File: src/rtl/interval_scheduler_pkg.sv
// Shared types and helpers for interval_scheduler: FSM states, counter width
// default and the round-robin winner picker.
package interval_sched_pkg;

    localparam int CNT_W_DEF = 8;
    localparam int MAX_REQ   = 8;
    localparam int IDX_W     = 3;

    typedef enum logic [1:0] {
        IDLE,
        LOAD,
        RUN,
        DONE
    } state_t;

    typedef struct packed {
        logic             valid;
        logic [IDX_W-1:0] idx;
    } pick_t;

    // Requests above 'last' win first; if none, the lowest set request wins,
    // which makes the requester just served the lowest priority.
    function automatic pick_t rr_pick(input logic [MAX_REQ-1:0] reqs,
                                      input logic [IDX_W-1:0]   last);
        logic [MAX_REQ-1:0] upper;
        logic [MAX_REQ-1:0] masked;
        pick_t              p;
        upper  = ~((8'd2 << last) - 8'd1);
        masked = reqs & upper;
        p      = '0;
        for (int i = MAX_REQ - 1; i >= 0; i--) begin
            if (reqs[i]) begin
                p.valid = 1'b1;
                p.idx   = IDX_W'(i);
            end
        end
        for (int i = MAX_REQ - 1; i >= 0; i--) begin
            if (masked[i]) begin
                p.idx = IDX_W'(i);
            end
        end
        return p;
    endfunction

endpackage

File: src/rtl/interval_scheduler_if.sv
// Requester-side bus of interval_scheduler. The abort/aborted pair exists
// only when INTERVAL_SCHED_ABORT_EN is defined.
interface interval_scheduler_if #(
    parameter int N_REQ = 4,
    parameter int CNT_W = 8
);

    logic [N_REQ-1:0]       req;
    logic [N_REQ*CNT_W-1:0] len;
    logic [N_REQ-1:0]       grant;
    logic [N_REQ-1:0]       done;
    logic                   busy;
    logic [CNT_W-1:0]       cnt;
`ifdef INTERVAL_SCHED_ABORT_EN
    logic                   abort;
    logic                   aborted;

    modport master (
        output req, len, abort,
        input  grant, done, busy, cnt, aborted
    );

    modport slave (
        input  req, len, abort,
        output grant, done, busy, cnt, aborted
    );
`else
    modport master (
        output req, len,
        input  grant, done, busy, cnt
    );

    modport slave (
        input  req, len,
        output grant, done, busy, cnt
    );
`endif

endinterface

File: src/rtl/interval_scheduler_counter.sv
// interval_counter: loadable increment-only counter shared by all requesters;
// tcount flags the all-ones value.
module interval_counter #(
    parameter int CNT_W = 8
) (
    input  logic             clk,
    input  logic             reset,
    input  logic             load,
    input  logic [CNT_W-1:0] preset,
    input  logic             en,
    output logic [CNT_W-1:0] cnt,
    output logic             tcount
);

    always_ff @(posedge clk or negedge reset) begin
        if (!reset) begin
            cnt <= '0;
        end else if (load) begin
            cnt <= preset;
        end else if (en) begin
            cnt <= cnt + CNT_W'(1);
        end
    end

    assign tcount = &cnt;

endmodule

File: src/rtl/interval_scheduler.sv
// Round-robin scheduler sharing one interval_counter among N_REQ requesters.
// Optional abort support is compiled in with INTERVAL_SCHED_ABORT_EN.
module interval_scheduler
    import interval_sched_pkg::*;
#(
    parameter int N_REQ = 4,
    parameter int CNT_W = CNT_W_DEF
) (
    input  logic                 clk,
    input  logic                 reset,
    interval_scheduler_if.slave  bus
);

    localparam logic [IDX_W-1:0] LAST_RST = IDX_W'(N_REQ - 1);

    state_t             state;
    state_t             state_next;
    logic [IDX_W-1:0]   last_served;
    logic [IDX_W-1:0]   last_next;
    logic [MAX_REQ-1:0] req_pad;
    pick_t              pick;
    logic [CNT_W-1:0]   len_sel;
    logic [CNT_W-1:0]   cnt_val;
    logic               tcount;
    logic               cnt_load;
    logic               cnt_en;
    logic [N_REQ-1:0]   owner_hot;
`ifdef INTERVAL_SCHED_ABORT_EN
    logic               abort_hit;
    logic               aborted_q;
`endif

    always_comb begin
        req_pad              = '0;
        req_pad[N_REQ-1:0]   = bus.req;
        pick                 = rr_pick(req_pad, last_served);
    end

    // last_served doubles as the current winner from LOAD through DONE.
    assign len_sel = bus.len[last_served*CNT_W +: CNT_W];

    always_comb begin
        state_next = state;
        last_next  = last_served;
        cnt_load   = 1'b0;
        cnt_en     = 1'b0;
        case (state)
            IDLE: begin
                if (pick.valid) begin
                    state_next = LOAD;
                    last_next  = pick.idx;
                end
            end
            LOAD: begin
                cnt_load   = 1'b1;
                state_next = RUN;
            end
            RUN: begin
                if (tcount) begin
                    state_next = DONE;
                end else begin
                    cnt_en = 1'b1;
                end
            end
            DONE: begin
                state_next = IDLE;
            end
            default: begin
                state_next = IDLE;
            end
        endcase
`ifdef INTERVAL_SCHED_ABORT_EN
        abort_hit = bus.abort && ((state == LOAD) || (state == RUN));
        if (abort_hit) begin
            state_next = IDLE;
        end
`endif
    end

    always_ff @(posedge clk or negedge reset) begin
        if (!reset) begin
            state       <= IDLE;
            last_served <= LAST_RST;
        end else begin
            state       <= state_next;
            last_served <= last_next;
        end
    end

`ifdef INTERVAL_SCHED_ABORT_EN
    always_ff @(posedge clk or negedge reset) begin
        if (!reset) begin
            aborted_q <= 1'b0;
        end else begin
            aborted_q <= abort_hit;
        end
    end

    assign bus.aborted = aborted_q;
`endif

    // preset = all-ones - len, so the count reaches all-ones after len RUN cycles.
    interval_counter #(
        .CNT_W (CNT_W)
    ) u_counter (
        .clk    (clk),
        .reset  (reset),
        .load   (cnt_load),
        .preset (~len_sel),
        .en     (cnt_en),
        .cnt    (cnt_val),
        .tcount (tcount)
    );

    assign owner_hot = N_REQ'(1) << last_served;
    assign bus.grant = (state != IDLE) ? owner_hot : '0;
    assign bus.done  = (state == DONE) ? owner_hot : '0;
    assign bus.busy  = (state != IDLE);
    assign bus.cnt   = cnt_val;

endmodule

File: src/flat_wrapper.sv
// flat-port wrapper written by rule: the top's interface ports become plain ports
module interval_scheduler_flat import interval_sched_pkg::*;
#(
    parameter int N_REQ = 4,
    parameter int CNT_W = CNT_W_DEF
)
  (clk, reset, bus_req, bus_len, bus_grant, bus_done, bus_busy, bus_cnt);
  interval_scheduler_if #(.N_REQ(N_REQ), .CNT_W(CNT_W)) bus_i ();
  input  logic clk;
  input  logic reset;
  input wire logic [$bits(bus_i.req)-1:0] bus_req;
  input wire logic [$bits(bus_i.len)-1:0] bus_len;
  output wire logic [$bits(bus_i.grant)-1:0] bus_grant;
  output wire logic [$bits(bus_i.done)-1:0] bus_done;
  output wire logic [$bits(bus_i.busy)-1:0] bus_busy;
  output wire logic [$bits(bus_i.cnt)-1:0] bus_cnt;
  assign bus_i.req = bus_req;
  assign bus_i.len = bus_len;
  assign bus_grant = bus_i.grant;
  assign bus_done = bus_i.done;
  assign bus_busy = bus_i.busy;
  assign bus_cnt = bus_i.cnt;
  interval_scheduler #(.N_REQ(N_REQ), .CNT_W(CNT_W)) u_core (.clk(clk), .reset(reset), .bus(bus_i));
endmodule
File: config.mk
export PLATFORM = asap7
export DESIGN_NAME = interval_scheduler_flat
export DESIGN_NICKNAME = d
export VERILOG_FILES = /design/src/rtl/interval_scheduler_pkg.sv /design/src/rtl/interval_scheduler_if.sv /design/src/rtl/interval_scheduler_counter.sv /design/src/rtl/interval_scheduler.sv /design/src/flat_wrapper.sv
export SDC_FILE = /design/constraint.sdc
export NUM_CORES = 1
export LEC_CHECK = 0
export ABC_AREA = 1
export BUFFER_PORTS_ARGS = -buffer_cell BUFx2_ASAP7_75t_R
export CAP_MARGIN = 0
export CORE_ASPECT_RATIO = 2
export CORE_MARGIN = 1
export CORE_UTILIZATION = 45
export CORNER = TC
export DETAILED_ROUTE_END_ITERATION = 12
export PLACE_DENSITY = 0.78
export SLEW_MARGIN = 20
export SYNTH_ARGS = -nofsm -noshare
export SYNTH_HDL_FRONTEND = slang
export SYNTH_HIERARCHICAL = 1
export SYNTH_MINIMUM_KEEP_SIZE = 0
export SYNTH_SLANG_ARGS = --single-unit
File: constraint.sdc
# times in ps, capacitances in fF
create_clock -name clk -period 280 [get_ports clk]
set_clock_uncertainty 20 [all_clocks]
set_input_delay 0 -clock clk [delete_from_list [all_inputs] [get_ports clk]]
set_output_delay 0 -clock clk [all_outputs]
set_load 3 [all_outputs]
Word level (Yosys, flattened, before mapping) --
Index checks and enable logic that the tools add are counted.
Storage, ports and cells: register bits 13, input bits 38, output and inout bits 17, word-level logic and storage cells 44
Operators by class: add/subtract/negate cells 2, eq/ne operators 5, shifts and indexed selects 3, muxes and demuxes 22, bitwise gates (word level) 3, reductions and logical operators 6
Operators by type and width (count):
- $shiftx 32x7->8 | 1
- $mux 3 | 8
- $mux 4 | 6
- $mux 8 | 2
- $not 8->8 | 2
- $add 8x1->8 const B | 1
- $and 4x8->8 | 1
- $pmux 2 s4 | 1
- $reduce_and 8->1 | 1
- $shl 2x3->8 const A | 1
- $sub 8x1->8 const B | 1
- $eq 2x2->1 const B | 2
- $mux 2 | 2
- $ne 2x1->1 const B | 2
- $reduce_and 2->1 | 2
- $reduce_bool 2->1 | 2
- $shl 1x3->4 const A | 1
- $mux 1 | 3
- $eq 2x1->1 const B | 1
- $logic_not 2->1 | 1

Longest topological paths before layout --
Gate-level depths: netlist (run 1).
word-level depth 12, gate-level depth with buffers 9, gate-level depth less buffers 9

By module --
Netlist (run 1), hierarchy kept.
By module, submodules not included:
- interval_scheduler | instances 1, cells an instance 80, area each 9.287 µm², sequential area each 1.516 µm²
- interval_counter | instances 1, cells an instance 60, area each 8.602 µm², sequential area each 3.033 µm²

Least setup slack after synthesis (run 1) --
OpenSTA, ideal clock, no wires.
kind register to register, from register u_core.u_counter.cnt[4], to register u_core.u_counter.cnt[0], setup time 8.7 ps, arrival 279.1 ps, required time 251.3 ps, slack -27.7 ps, stages on the path, launching flop included 10, path buffers 0, period minus slack after synthesis 307.7 ps, path through DFFASRHQNx1 > NOR2x1 > AND2x2 > NAND2x2 > NOR2x1 > INVx1 > AND3x1 > NOR2x2 > AO22x1 > AO21x2
Between the ends: cells in the longest elaborated chain, start to end 4
Ends and longest elaborated chain:
- from (decl) | RTL line interval_scheduler_counter.sv:11 | output logic [CNT_W-1:0] cnt,
- from (signal assigned) | RTL line interval_scheduler_counter.sv:19 | cnt <= preset;
- from (signal assigned) | RTL line interval_scheduler_counter.sv:21 | cnt <= cnt + CNT_W'(1);
- $reduce_and 8->1 | RTL line interval_scheduler_counter.sv:25 | assign tcount = &cnt;
- named net u_core.tcount | RTL line interval_scheduler.sv:24 | logic tcount;
- $mux 1 | RTL line interval_scheduler.sv:59 | if (tcount) begin
- $mux 1 | RTL line interval_scheduler.sv:47 | case (state)
- named net u_core.cnt_en | RTL line interval_scheduler.sv:26 | logic cnt_en;
- $reduce_bool 2->1 (no source line)
The timed path passes the listed nets, and every way through them passes these cells. A chain may end at the register's enable or synchronous reset.

Final worst setup path (run 1) --
from register u_core.u_counter.cnt[5], to register u_core.u_counter.cnt[0]
The elaborated chain is that of the path after synthesis.

==> run metrics, run 1 <==
status finished with violations; failing checks setup timing; Max-Cap Viols 0; Crit. End Element flip-flop; crit start category flip-flop; Hold Vio Cnt, Final 0; Layout fillers 196; htree depth 1; VDD IR max 10090 uV; CTS root buf BUFx2; ranking of synthesized cells by area DFFASRHQNx1 (25%), NAND2x1 (10%), AOI22x1 (9.0%); Final nets 316; Distinct cells, synth 27; critical path required time 297 ps; WL/cell 1.482 um; grt ovf 0; Routed M2 length 132 um; critical path class flip-flop to flip-flop; Mapped Cells 140; post-synthesis cell area 17.89 um2; Power Dens Cells 23070 nW/um2; reg2reg end u_core/u_counter/cnt[0]$_DFFE_PN0P_; post-synthesis adder-cell area fraction 0; ys async rst share 1.000; total power 0.0006817 W; part of the Yosys area used for sequential elements 0.2543; Ports 55; leakage power 23.37 nW; DRT Wirelength 504 um; Max Root-Sink Buffers 2; Compound-Gate Fraction of Synth Area 0.2763; R2R setup slack -8 ps; Buffers on Ports 54; syn_area_per_cell 0.1278 um2; DRC viols 0; Setup crit start u_core/u_counter/cnt[5]$_DFFE_PN0P_; Antenna Nets Post-Route 0; Fmax achieved 3467 MHz; main combinational cell family by area after synthesis simple AND/OR/NAND/NOR gates; area of the die 70.50 um2; most frequent cells after synthesis NAND2x1 (21), INVx1 (15), DFFASRHQNx1 (12), AOI22x1 (11); vias in the first global route 1962; reg2reg start u_core/u_counter/cnt[5]$_DFFE_PN0P_; M4 wire length 44 um; WL M3 294 um; clock sink count 12; hold path cells 5; global-route usage over all layers 0.09056; Primary FF master, synth DFFASRHQNx1; Slew Limit Fails 0; DRT Pass-1 Iters 3; TritonCTS buffer count 3; critical path data arrival time 305 ps; Warnings, synthesis 34; first-pass GRT wire length 835 um; Starting Density 0.4676; Core ar. 38.26 um2; clk slew on worst S/H paths 23 ps; multi-input logic area 11.68 um2; CP Max Fanout 7; DPL Wire Length 368.9 um; Ant. Diodes 0; post-synthesis register bit count 12; final setup vio count 7; Worst Tran Pin Value 84.86 ps; post-route minimum period 288.5 ps; top cell type's share of synthesized area 0.2543; fraction of layout cells with a size suffix above 1 0.6123; simple-gate share of the synthesized area 0.3513; area grow syn2layout 65.20%; CTS tree built; Reg2Reg Depth 9; count leader, synth NAND2x1; die width 6.458 um; Hold WC Path Type input pin to flip-flop; # rows 32; Rel. slew slack 0.7348; Seq. cell area 4.549 um2; final worst slack -8.470 ps; Die H 10.92 um; xor/xnor cell area share of the yosys netlist 0.01793; sum of negative setup slack -28.68 ps; worst-skew pair later-pin latency 41 ps; RD Place Congestion 0.5567; Critical Path End u_core/u_counter/cnt[0]$_DFFE_PN0P_; Via density 5.362; crit share post-route 1.030; Via Count 1823; largest net degree at the start of global routing 13; initial DRC count 19; RSZ-0062 raised after global routing yes; largest area contributor in the netlist DFFASRHQNx1
kinds of logic (layout without fill, tap and decap cells):
kind of cell / Yosys count / after routing
other: 2 / 12
AND/OR/NAND/NOR: 63 / 63
flip-flops: 12 / 12
AO/OA/AOI/OAI: 39 / 39
XOR/XNOR: 2 / 2
buffers and inverters: 22 / 148
metrics by stage:
step / setup slack [ps] / utilization / hold slack [ps] / std cells / cell area, um2
floorplan: -12.80 / - / -46.67 / 150 / 18.44
global placement: 3.296 / 0.6421 / -13.55 / 277 / 24.57
detailed placement: -5.083 / 0.6421 / -13.83 / 277 / 24.57
CTS: -2.005 / 0.7569 / 0.03143 / 334 / 28.96
global route: -16.02 / 0.7725 / 1.907 / 340 / 29.55
finish: -8.470 / 0.7725 / 0.1761 / 340 / 29.55
power breakdown:
part / switching (W) / leakage, nW / internal (W)
logic: 0.000274 / 21.1 / 0.000264
registers: 0.0000264 / 2.09 / 0.0000899
clock network: 0.0000167 / 0.205 / 0.0000111
total: 0.000317 / 23.4 / 0.000365
repair_timing:
action,4_1_cts,5_1_grt
pin swaps,6,5
hold endpoints to repair,19,0
setup endpoints to repair,6,8
resized for setup,1,1
hold buffers,46,0
setup buffers,8,6
routing by layer:
| layer | up-vias | global-route usage | part of all wire |
|---|---|---|---|
| M6 | 0 | 0 | 0 |
| M3 | 114 | 0.2212 | 0.58 |
| M5 | 0 | 0.03824 | 0.063 |
| M1 | 726 | - | - |
| M4 | 30 | 0.03591 | 0.087 |
| M2 | 953 | 0.1364 | 0.26 |
| M7 | - | 0 | 0 |
registers in the layout (all words and copies together), names as in the netlist:
| signal | cells |
|---|---|
| u_core/last_served | 2 |
| u_core/u_counter/cnt | 8 |
| u_core/state | 2 |
final cells by class:
type,count,share of cell area
tap,64,0.06315
sequential,12,0.1539
timing repair buffer,127,0.3325
inverter,18,0.03009
multi-input combinational,104,0.3952
tie,12,0.01776
clock buffer,3,0.007400
cell usage in the layout, fill, tap and decap left out, drive strengths merged:
master / Yosys / routed
AND2: 9 / 9
AND3: 13 / 13
AO21: 6 / 6
AO22: 4 / 4
AO31: 1 / 1
AOI21: 5 / 5
AOI22: 11 / 11
BUF: 4 / 130
DFFASRHQN: 12 / 12
INV: 18 / 18
NAND2: 24 / 24
NOR2: 14 / 14
NOR3: 1 / 1
OA21: 1 / 1
OAI21: 10 / 10
OAI22: 1 / 1
OR2: 2 / 2
TIEHI: 2 / 12
XOR2: 2 / 2
worst max-delay path, stage by stage (launching register included):
cell and delay (ps):
DFFASRHQNx1 65, NOR2x1 19, AND2x2 26, NAND2x2 13
NOR2x1 15, INVx1 14, AND3x4 30, NOR2x2 19
AO22x1 36, AO21x2 26
worst min-delay path by stage:
| stage | to | startpoint |
|---|---|---|
| floorplan | u_core/last_served[0]$_DFFE_PN1P_ | reset |
| global placement | u_core/u_counter/cnt[6]$_DFFE_PN0P_ | reset |
| detailed placement | u_core/u_counter/cnt[7]$_DFFE_PN0P_ | reset |
| CTS | u_core/u_counter/cnt[3]$_DFFE_PN0P_ | bus_len[19] |
| global route | u_core/last_served[1]$_DFFE_PN1P_ | bus_req[3] |
| finish | u_core/u_counter/cnt[2]$_DFFE_PN0P_ | bus_len[2] |
No activity file was read; power rests on OpenSTA's default activity.
==> inputs of run 2 (changes only) <==
- GPL_TIMING_DRIVEN: unset -> 0
==> run 2 against run 1 <==
  * The run ends with hold timing, setup timing unresolved
  * Die area stayed put
  * Wire length is 4.6% lower
  * Clock power hardly changed
==> run metrics, run 2 (synthesis results as in run 1) <==
status finished with violations; failing checks hold timing, setup timing; crit share post-route 1.023 (-0.007496); most frequent cells in the layout BUFx2 (95), NAND2x1 (21), INVx1 (15); cell count after placement 268 (-3.2%); number of flip-flops in the largest register 8 (unchanged); Ant. Diodes 0 (unchanged); Layout fillers 209 (+6.6%); Rel. slew slack 0.8123 (+0.07746); Fin Hold WS -0.3494 ps (-0.5255 ps); largest net degree at the start of global routing 13 (unchanged); CP Max Fanout 4 (-3); Reg with most FFs u_core/u_counter/cnt; hold path cells 6 (+1); final worst slack -6.371 ps (+2.099 ps); cell chain of the critical path NOR2x1 -> AND2x2 -> NAND2x2 -> NOR2x1 -> INVx1 -> AND3x4 -> AND2x4 -> OA21x2 -> AO21x2; P_int 0.0003697 W (+1.4%); Crit. End Element flip-flop; Max Root-Sink Buffers 2 (unchanged); TritonCTS buffer count 3 (unchanged); Power Dens Cells 23880 nW/um2 (+3.5%); crit start category flip-flop; initial DRC count 16 (-3); Starting Density 0.4676 (unchanged); worst-skew pair later-pin latency 41 ps (about the same); worst slack, placed -33.07 ps (-27.99 ps); Buffers on Ports 54 (unchanged); reg2reg end u_core/u_counter/cnt[5]$_DFFE_PN0P_; VDD IR max 8686 uV (-14%); clock sink count 12 (unchanged); DRC viols 0 (unchanged); area grow syn2layout 60.55%; reg2reg start u_core/u_counter/cnt[5]$_DFFE_PN0P_; fraction of layout cells with a size suffix above 1 0.5846 (-0.02770); Antenna Nets Post-Route 0 (unchanged); Reg2Reg Depth 9 (unchanged); area of the die 70.50 um2 (unchanged); Hold Vio Cnt, Final 1 (+1); top flop regs u_core/u_counter/cnt x8, u_core/last_served x2, u_core/state x2; Clock Power Share 0.040 (about the same); final setup vio count 4 (-3); CTS tree built; Max-Cap Viols 0 (unchanged); global-route usage over all layers 0.08671 (-0.003854); Final nets 300 (-5.1%); clk slew on worst S/H paths 22 ps (about the same); Via density 5.231 (-2.4%); worst hold path endpoint u_core/u_counter/cnt[1]$_DFFE_PN0P_; RD Place Congestion 0.5178 (-7.0%); R2R setup slack -6 ps (+2 ps); Core ar. 38.26 um2 (unchanged); CTS root buf BUFx2; leakage power 22.74 nW (-2.7%); # rows 32 (unchanged); Hold WC Path Type input pin to flip-flop; DRT Wirelength 481 um (-4.6%); M4 wire length 38 um (-14%); Fmax achieved 3492 MHz (+0.73%); Reg power frac 0.166 (-0.005); sw frac 0.4610 (-0.004152); Slew Limit Fails 0 (unchanged); CP most frequent cell NOR2x1; CP Buf/Inv Count 1 (unchanged); slowest cell delay on critical path 65 ps (about the same); WL M3 287 um (-2.4%); kind of cell adding the most delay to the critical path simple AND/OR/NAND/NOR gates; CP max-delay cell DFFASRHQNx1; vias in the first global route 1813 (-7.6%); first-pass GRT wire length 795 um (-4.8%); DRT Pass-1 Iters 3 (unchanged); htree depth 1 (unchanged); Die H 10.92 um (unchanged); worst hold path startpoint bus_len[1]; critical path class flip-flop to flip-flop; DPL Wire Length 367.3 um (-0.43%); Worst Tran Pin Value 60.07 ps (-24.79 ps); Net Switching 0.0003162 W (-0.28%); Routed M2 length 129 um (-2.3%); critical path required time 287 ps (-10 ps); most common cell after layout, fill and taps aside BUFx2; Via Count 1695 (-7.0%); Comb pwr share 0.794 (+0.005); Ports 55 (unchanged); RSZ-0062 raised after global routing yes; die width 6.458 um (unchanged); post-route insts no fill 324 (-4.7%); critical path data arrival time 293 ps (-12 ps); WL/cell 1.485 um (+0.15%); grt ovf 0 (unchanged); post-route minimum period 286.4 ps (-2.099 ps)
==> run 2: changes by cell type in the layout (fill, tap and decap cells not counted) <==
cell / previous run / this run
BUFx3: 24 / 12
BUFx2: 103 / 95
BUFx12f: 0 / 2
BUFx6f: 3 / 5
AO22x1: 3 / 4
AO22x2: 1 / 0
==> run 2: routing by layer <==
| layer | up-vias | global-route usage | share of wire |
|---|---|---|---|
| M4 | 34 | 0.03232 | 0.079 |
| M6 | 0 | 0 | 0 |
| M1 | 694 | - | - |
| M7 | - | 0 | 0 |
| M3 | 99 | 0.2144 | 0.60 |
| M2 | 866 | 0.1319 | 0.27 |
| M5 | 2 | 0.03368 | 0.054 |
==> run 2: worst max path at each step <==
stage	slack, ps	startpoint	depth (start not counted)	to
3_5_place_dp	-33	u_core/u_counter/cnt[4]$_DFFE_PN0P_	9	u_core/u_counter/cnt[0]$_DFFE_PN0P_
3_3_place_gp	-29	u_core/u_counter/cnt[0]$_DFFE_PN0P_	8	u_core/u_counter/cnt[0]$_DFFE_PN0P_
6_report	-6	u_core/u_counter/cnt[5]$_DFFE_PN0P_	9	u_core/u_counter/cnt[5]$_DFFE_PN0P_
2_1_floorplan	-13	u_core/u_counter/cnt[4]$_DFFE_PN0P_	9	u_core/u_counter/cnt[5]$_DFFE_PN0P_
5_1_grt	-14	u_core/u_counter/cnt[5]$_DFFE_PN0P_	9	u_core/u_counter/cnt[5]$_DFFE_PN0P_
4_1_cts	-10	u_core/u_counter/cnt[3]$_DFFE_PN0P_	9	u_core/u_counter/cnt[5]$_DFFE_PN0P_
==> run 2: through the flow <==
stage	instance area, um2	util	TNS, ps	total power [W]
after floorplan	18.44	-	-51.32	0.0004977
final	28.72	0.7508	-23.37	0.0006859
after CTS	28.23	0.7378	-31.95	0.0006671
after detailed placement	24.25	0.6338	-201.4	0.0005787
after global placement	24.25	0.6338	-162.9	0.0005696
after global routing	28.72	0.7508	-78.30	0.0007091
==> run 2: cell type report <==
cell class              count  area, um2  area share
repair buffers            107      8.194      0.2853
flip-flops and latches     12      4.549      0.1584
tie cells                  12     0.5249     0.01827
inverters                  18     0.8894     0.03096
clock buffers               3     0.2187    0.007614
well taps                  64      1.866     0.06497
multi-input cells         104      11.66      0.4061
plain buffers               4     0.8165     0.02843
==> run 2: repair_timing <==
action | 4_1_cts | 5_1_grt
hold endpoints to repair | 19 | 0
hold buffers | 38 | 0
gates resized for setup | 0 | 0
setup endpoints to repair | 8 | 8
cloned | 0 | 0
pin swaps | 5 | 5
setup buffers | 10 | 5
==> run 2: power groups by stage <==
stage	Clock [W]	Sequential, W	Combinational (W)
after floorplan	0	0.000127	0.000370
after global placement	0	0.000130	0.000439
after detailed placement	0	0.000131	0.000447
after CTS	0.0000271	0.000120	0.000520
after global routing	0.0000291	0.000115	0.000564
final	0.0000275	0.000114	0.000544
==> run 2: tightest hold or removal path: stages <==
cell and delay [ps]:
BUFx2 13, BUFx2 16, NAND2x1 8, AND3x2 17
OAI22x1 13, AOI21x1 9
==> inputs of run 3 (changes only) <==
- RECOVER_POWER: unset -> 25
- clock period: 280 -> 230 ps (I/O delays scaled with it)
==> run 3 against run 2 <==
  * The run still ends with hold timing, setup timing unresolved
  * Die area unchanged
  * Combinational power grew 42%
  * Fmax is 0.99% lower
  * Sequential power up 20%
  * Count of clock-buffer cells in the layout grew 1
  * Design area up 14%
  * Hold slack barely moved
  * Largest cell class unchanged
==> run metrics, run 3 (synthesis results as in run 1) <==
Reg with most FFs u_core/u_counter/cnt; Slew Limit Fails 0 (unchanged); Core ar. 38.26 um2 (unchanged); most frequent cells in the layout BUFx2 (105), BUFx3 (25), NAND2x1 (20), BUFx6f (15), INVx1 (13); Hold Vio Cnt, Final 1 (unchanged); critical path required time 239 ps (-48 ps); CP Max Fanout 7 (+3); Ant. Diodes 0 (unchanged); Antenna Nets Post-Route 0 (unchanged); worst hold path endpoint u_core/u_counter/cnt[1]$_DFFE_PN0P_; worst-skew pair later-pin latency 42 ps (+2 ps); die width 6.458 um (unchanged); Rel. slew slack 0.7680 (-0.04429); reg2reg end u_core/u_counter/cnt[5]$_DFFE_PN0P_; fraction of layout cells with a size suffix above 1 0.6453 (+0.06065); RSZ-0062 raised after global routing yes; Fmax achieved 3457 MHz (-0.99%); Crit. End Element flip-flop; clk slew on worst S/H paths 25 ps (+3 ps); Ports 55 (unchanged); Seq. cell area 4.549 um2 (unchanged); first-pass GRT wire length 946 um (+19%); Buffers on Ports 54 (unchanged); initial DRC count 31 (+15); critical path class flip-flop to flip-flop; Core Util, Final 0.8521 (+0.1014); failing checks hold timing, setup timing; WL M3 361 um (+26%); total power 0.0009588 W (+40%); VDD IR max 12330 uV (+42%); area of the die 70.50 um2 (unchanged); DRT Wirelength 627 um (+30%); worst hold path startpoint bus_len[25]; TritonCTS buffer count 3 (unchanged); multi-input logic area 12.25 um2 (+5.0%); area grow syn2layout 82.23%; Max Root-Sink Buffers 2 (unchanged); hold path cells 6 (unchanged); crit start category flip-flop; global-route usage over all layers 0.1058 (+0.01913); Reg2Reg Depth 9 (unchanged); DPL Wire Length 366.4 um (-0.25%); status finished with violations; DRC viols 0 (unchanged); Via density 5.506 (+5.2%); # rows 32 (unchanged); crit share post-route 1.258 (+0.2348); Max-Cap Viols 0 (unchanged); Hold WC Path Type input pin to flip-flop; critical path data arrival time 298 ps (+5 ps); RD Place Congestion 0.5285 (+2.1%); Layout fillers 156 (-25%); final setup vio count 18 (+14); Power Dens Cells 29410 nW/um2 (+23%); final worst slack -59.25 ps (-52.88 ps); Fin Hold WS -0.3901 ps (-0.04066 ps); WL/cell 1.742 um (+17%); most common cell after layout, fill and taps aside BUFx2; top flop regs u_core/u_counter/cnt x8, u_core/last_served x2, u_core/state x2; leakage power 28.07 nW (+23%); reg2reg start u_core/u_counter/cnt[5]$_DFFE_PN0P_; htree depth 1 (unchanged); post-route minimum period 289.2 ps (+2.877 ps); CTS tree built; Via Count 1982 (+17%); Die H 10.92 um (unchanged); largest net degree at the start of global routing 13 (unchanged); grt ovf 0 (unchanged); R2R setup slack -59 ps (-53 ps); M4 wire length 48 um (+26%); clock sink count 12 (unchanged); Final nets 335 (+12%); number of flip-flops in the largest register 8 (unchanged); Routed M2 length 174 um (+35%); vias in the first global route 2080 (+15%); DRT Pass-1 Iters 4 (+1); Starting Density 0.4676 (unchanged); Worst Tran Pin Value 74.25 ps (+14.17 ps); CTS root buf BUFx2
## run 3: cell types whose count changed in the layout (fill, tap and decap cells not counted), sizes merged
cell,delta
BUF,+33
NOR2,+2
AND2,+1
## run 3: area by class of cell
cell class,count,share of cell area
buffer,3,0.01699
clock buffer,4,0.01208
inverter,18,0.02907
multi-input combinational,107,0.3757
sequential,12,0.1395
tap,64,0.05725
tie,12,0.01610
timing repair buffer,140,0.3533
## run 3: worst max-delay path by stage
stage                                                   start                                  end  depth (start not counted)
final                     u_core/u_counter/cnt[5]$_DFFE_PN0P_  u_core/u_counter/cnt[5]$_DFFE_PN0P_                          9
after global routing      u_core/u_counter/cnt[5]$_DFFE_PN0P_  u_core/u_counter/cnt[5]$_DFFE_PN0P_                          9
after CTS                 u_core/u_counter/cnt[4]$_DFFE_PN0P_  u_core/u_counter/cnt[5]$_DFFE_PN0P_                          9
after detailed placement  u_core/u_counter/cnt[0]$_DFFE_PN0P_  u_core/u_counter/cnt[0]$_DFFE_PN0P_                          8
after global placement    u_core/u_counter/cnt[0]$_DFFE_PN0P_  u_core/u_counter/cnt[0]$_DFFE_PN0P_                          8
after floorplan           u_core/u_counter/cnt[4]$_DFFE_PN0P_  u_core/u_counter/cnt[5]$_DFFE_PN0P_                          9
## run 3: layer usage
layer	vias to the layer above	track usage	part of all wire
M3	120	0.2579	0.58
M5	0	0.05194	0.069
M6	0	0	0
M4	41	0.02992	0.077
M2	1053	0.1644	0.28
M1	768	-	-
M7	-	0	0
## run 3: critical path, cell delays in order, from the launching register on
cell,delay [ps]
DFFASRHQNx1,65
NOR2x1,19
AND2x2,25
NAND2x2,14
NOR2x1,15
INVx1,14
AND3x4,32
AND2x4,27
OA21x2,23
AO21x2,19
## run 3: power by group
group	internal, W	total (W)	switching, W
clock network	0.0000279	0.0000503	0.0000224
logic	0.000392	0.000771	0.000380
registers	0.000109	0.000137	0.0000278
total	0.000529	0.000959	0.000430
## run 3: what timing repair did
item	CTS	global route
cloned	3	1
hold buffers	56	0
resized for setup	20	12
pin swaps	12	8
endpoints found under the hold margin	22	0
setup endpoints to repair	16	18
setup buffers	18	11
## run 3: metrics by stage
step / area [um2] / worst slack, ps / TNS, ps / std cells
global route: 32.60 / -65.08 / -622.3 / 360
floorplan: 18.44 / -62.80 / -443.9 / 150
finish: 32.60 / -59.25 / -527.7 / 360
detailed placement: 24.25 / -79.48 / -574.8 / 268
CTS: 31.01 / -53.54 / -411.2 / 348
global placement: 24.25 / -77.66 / -554.3 / 268
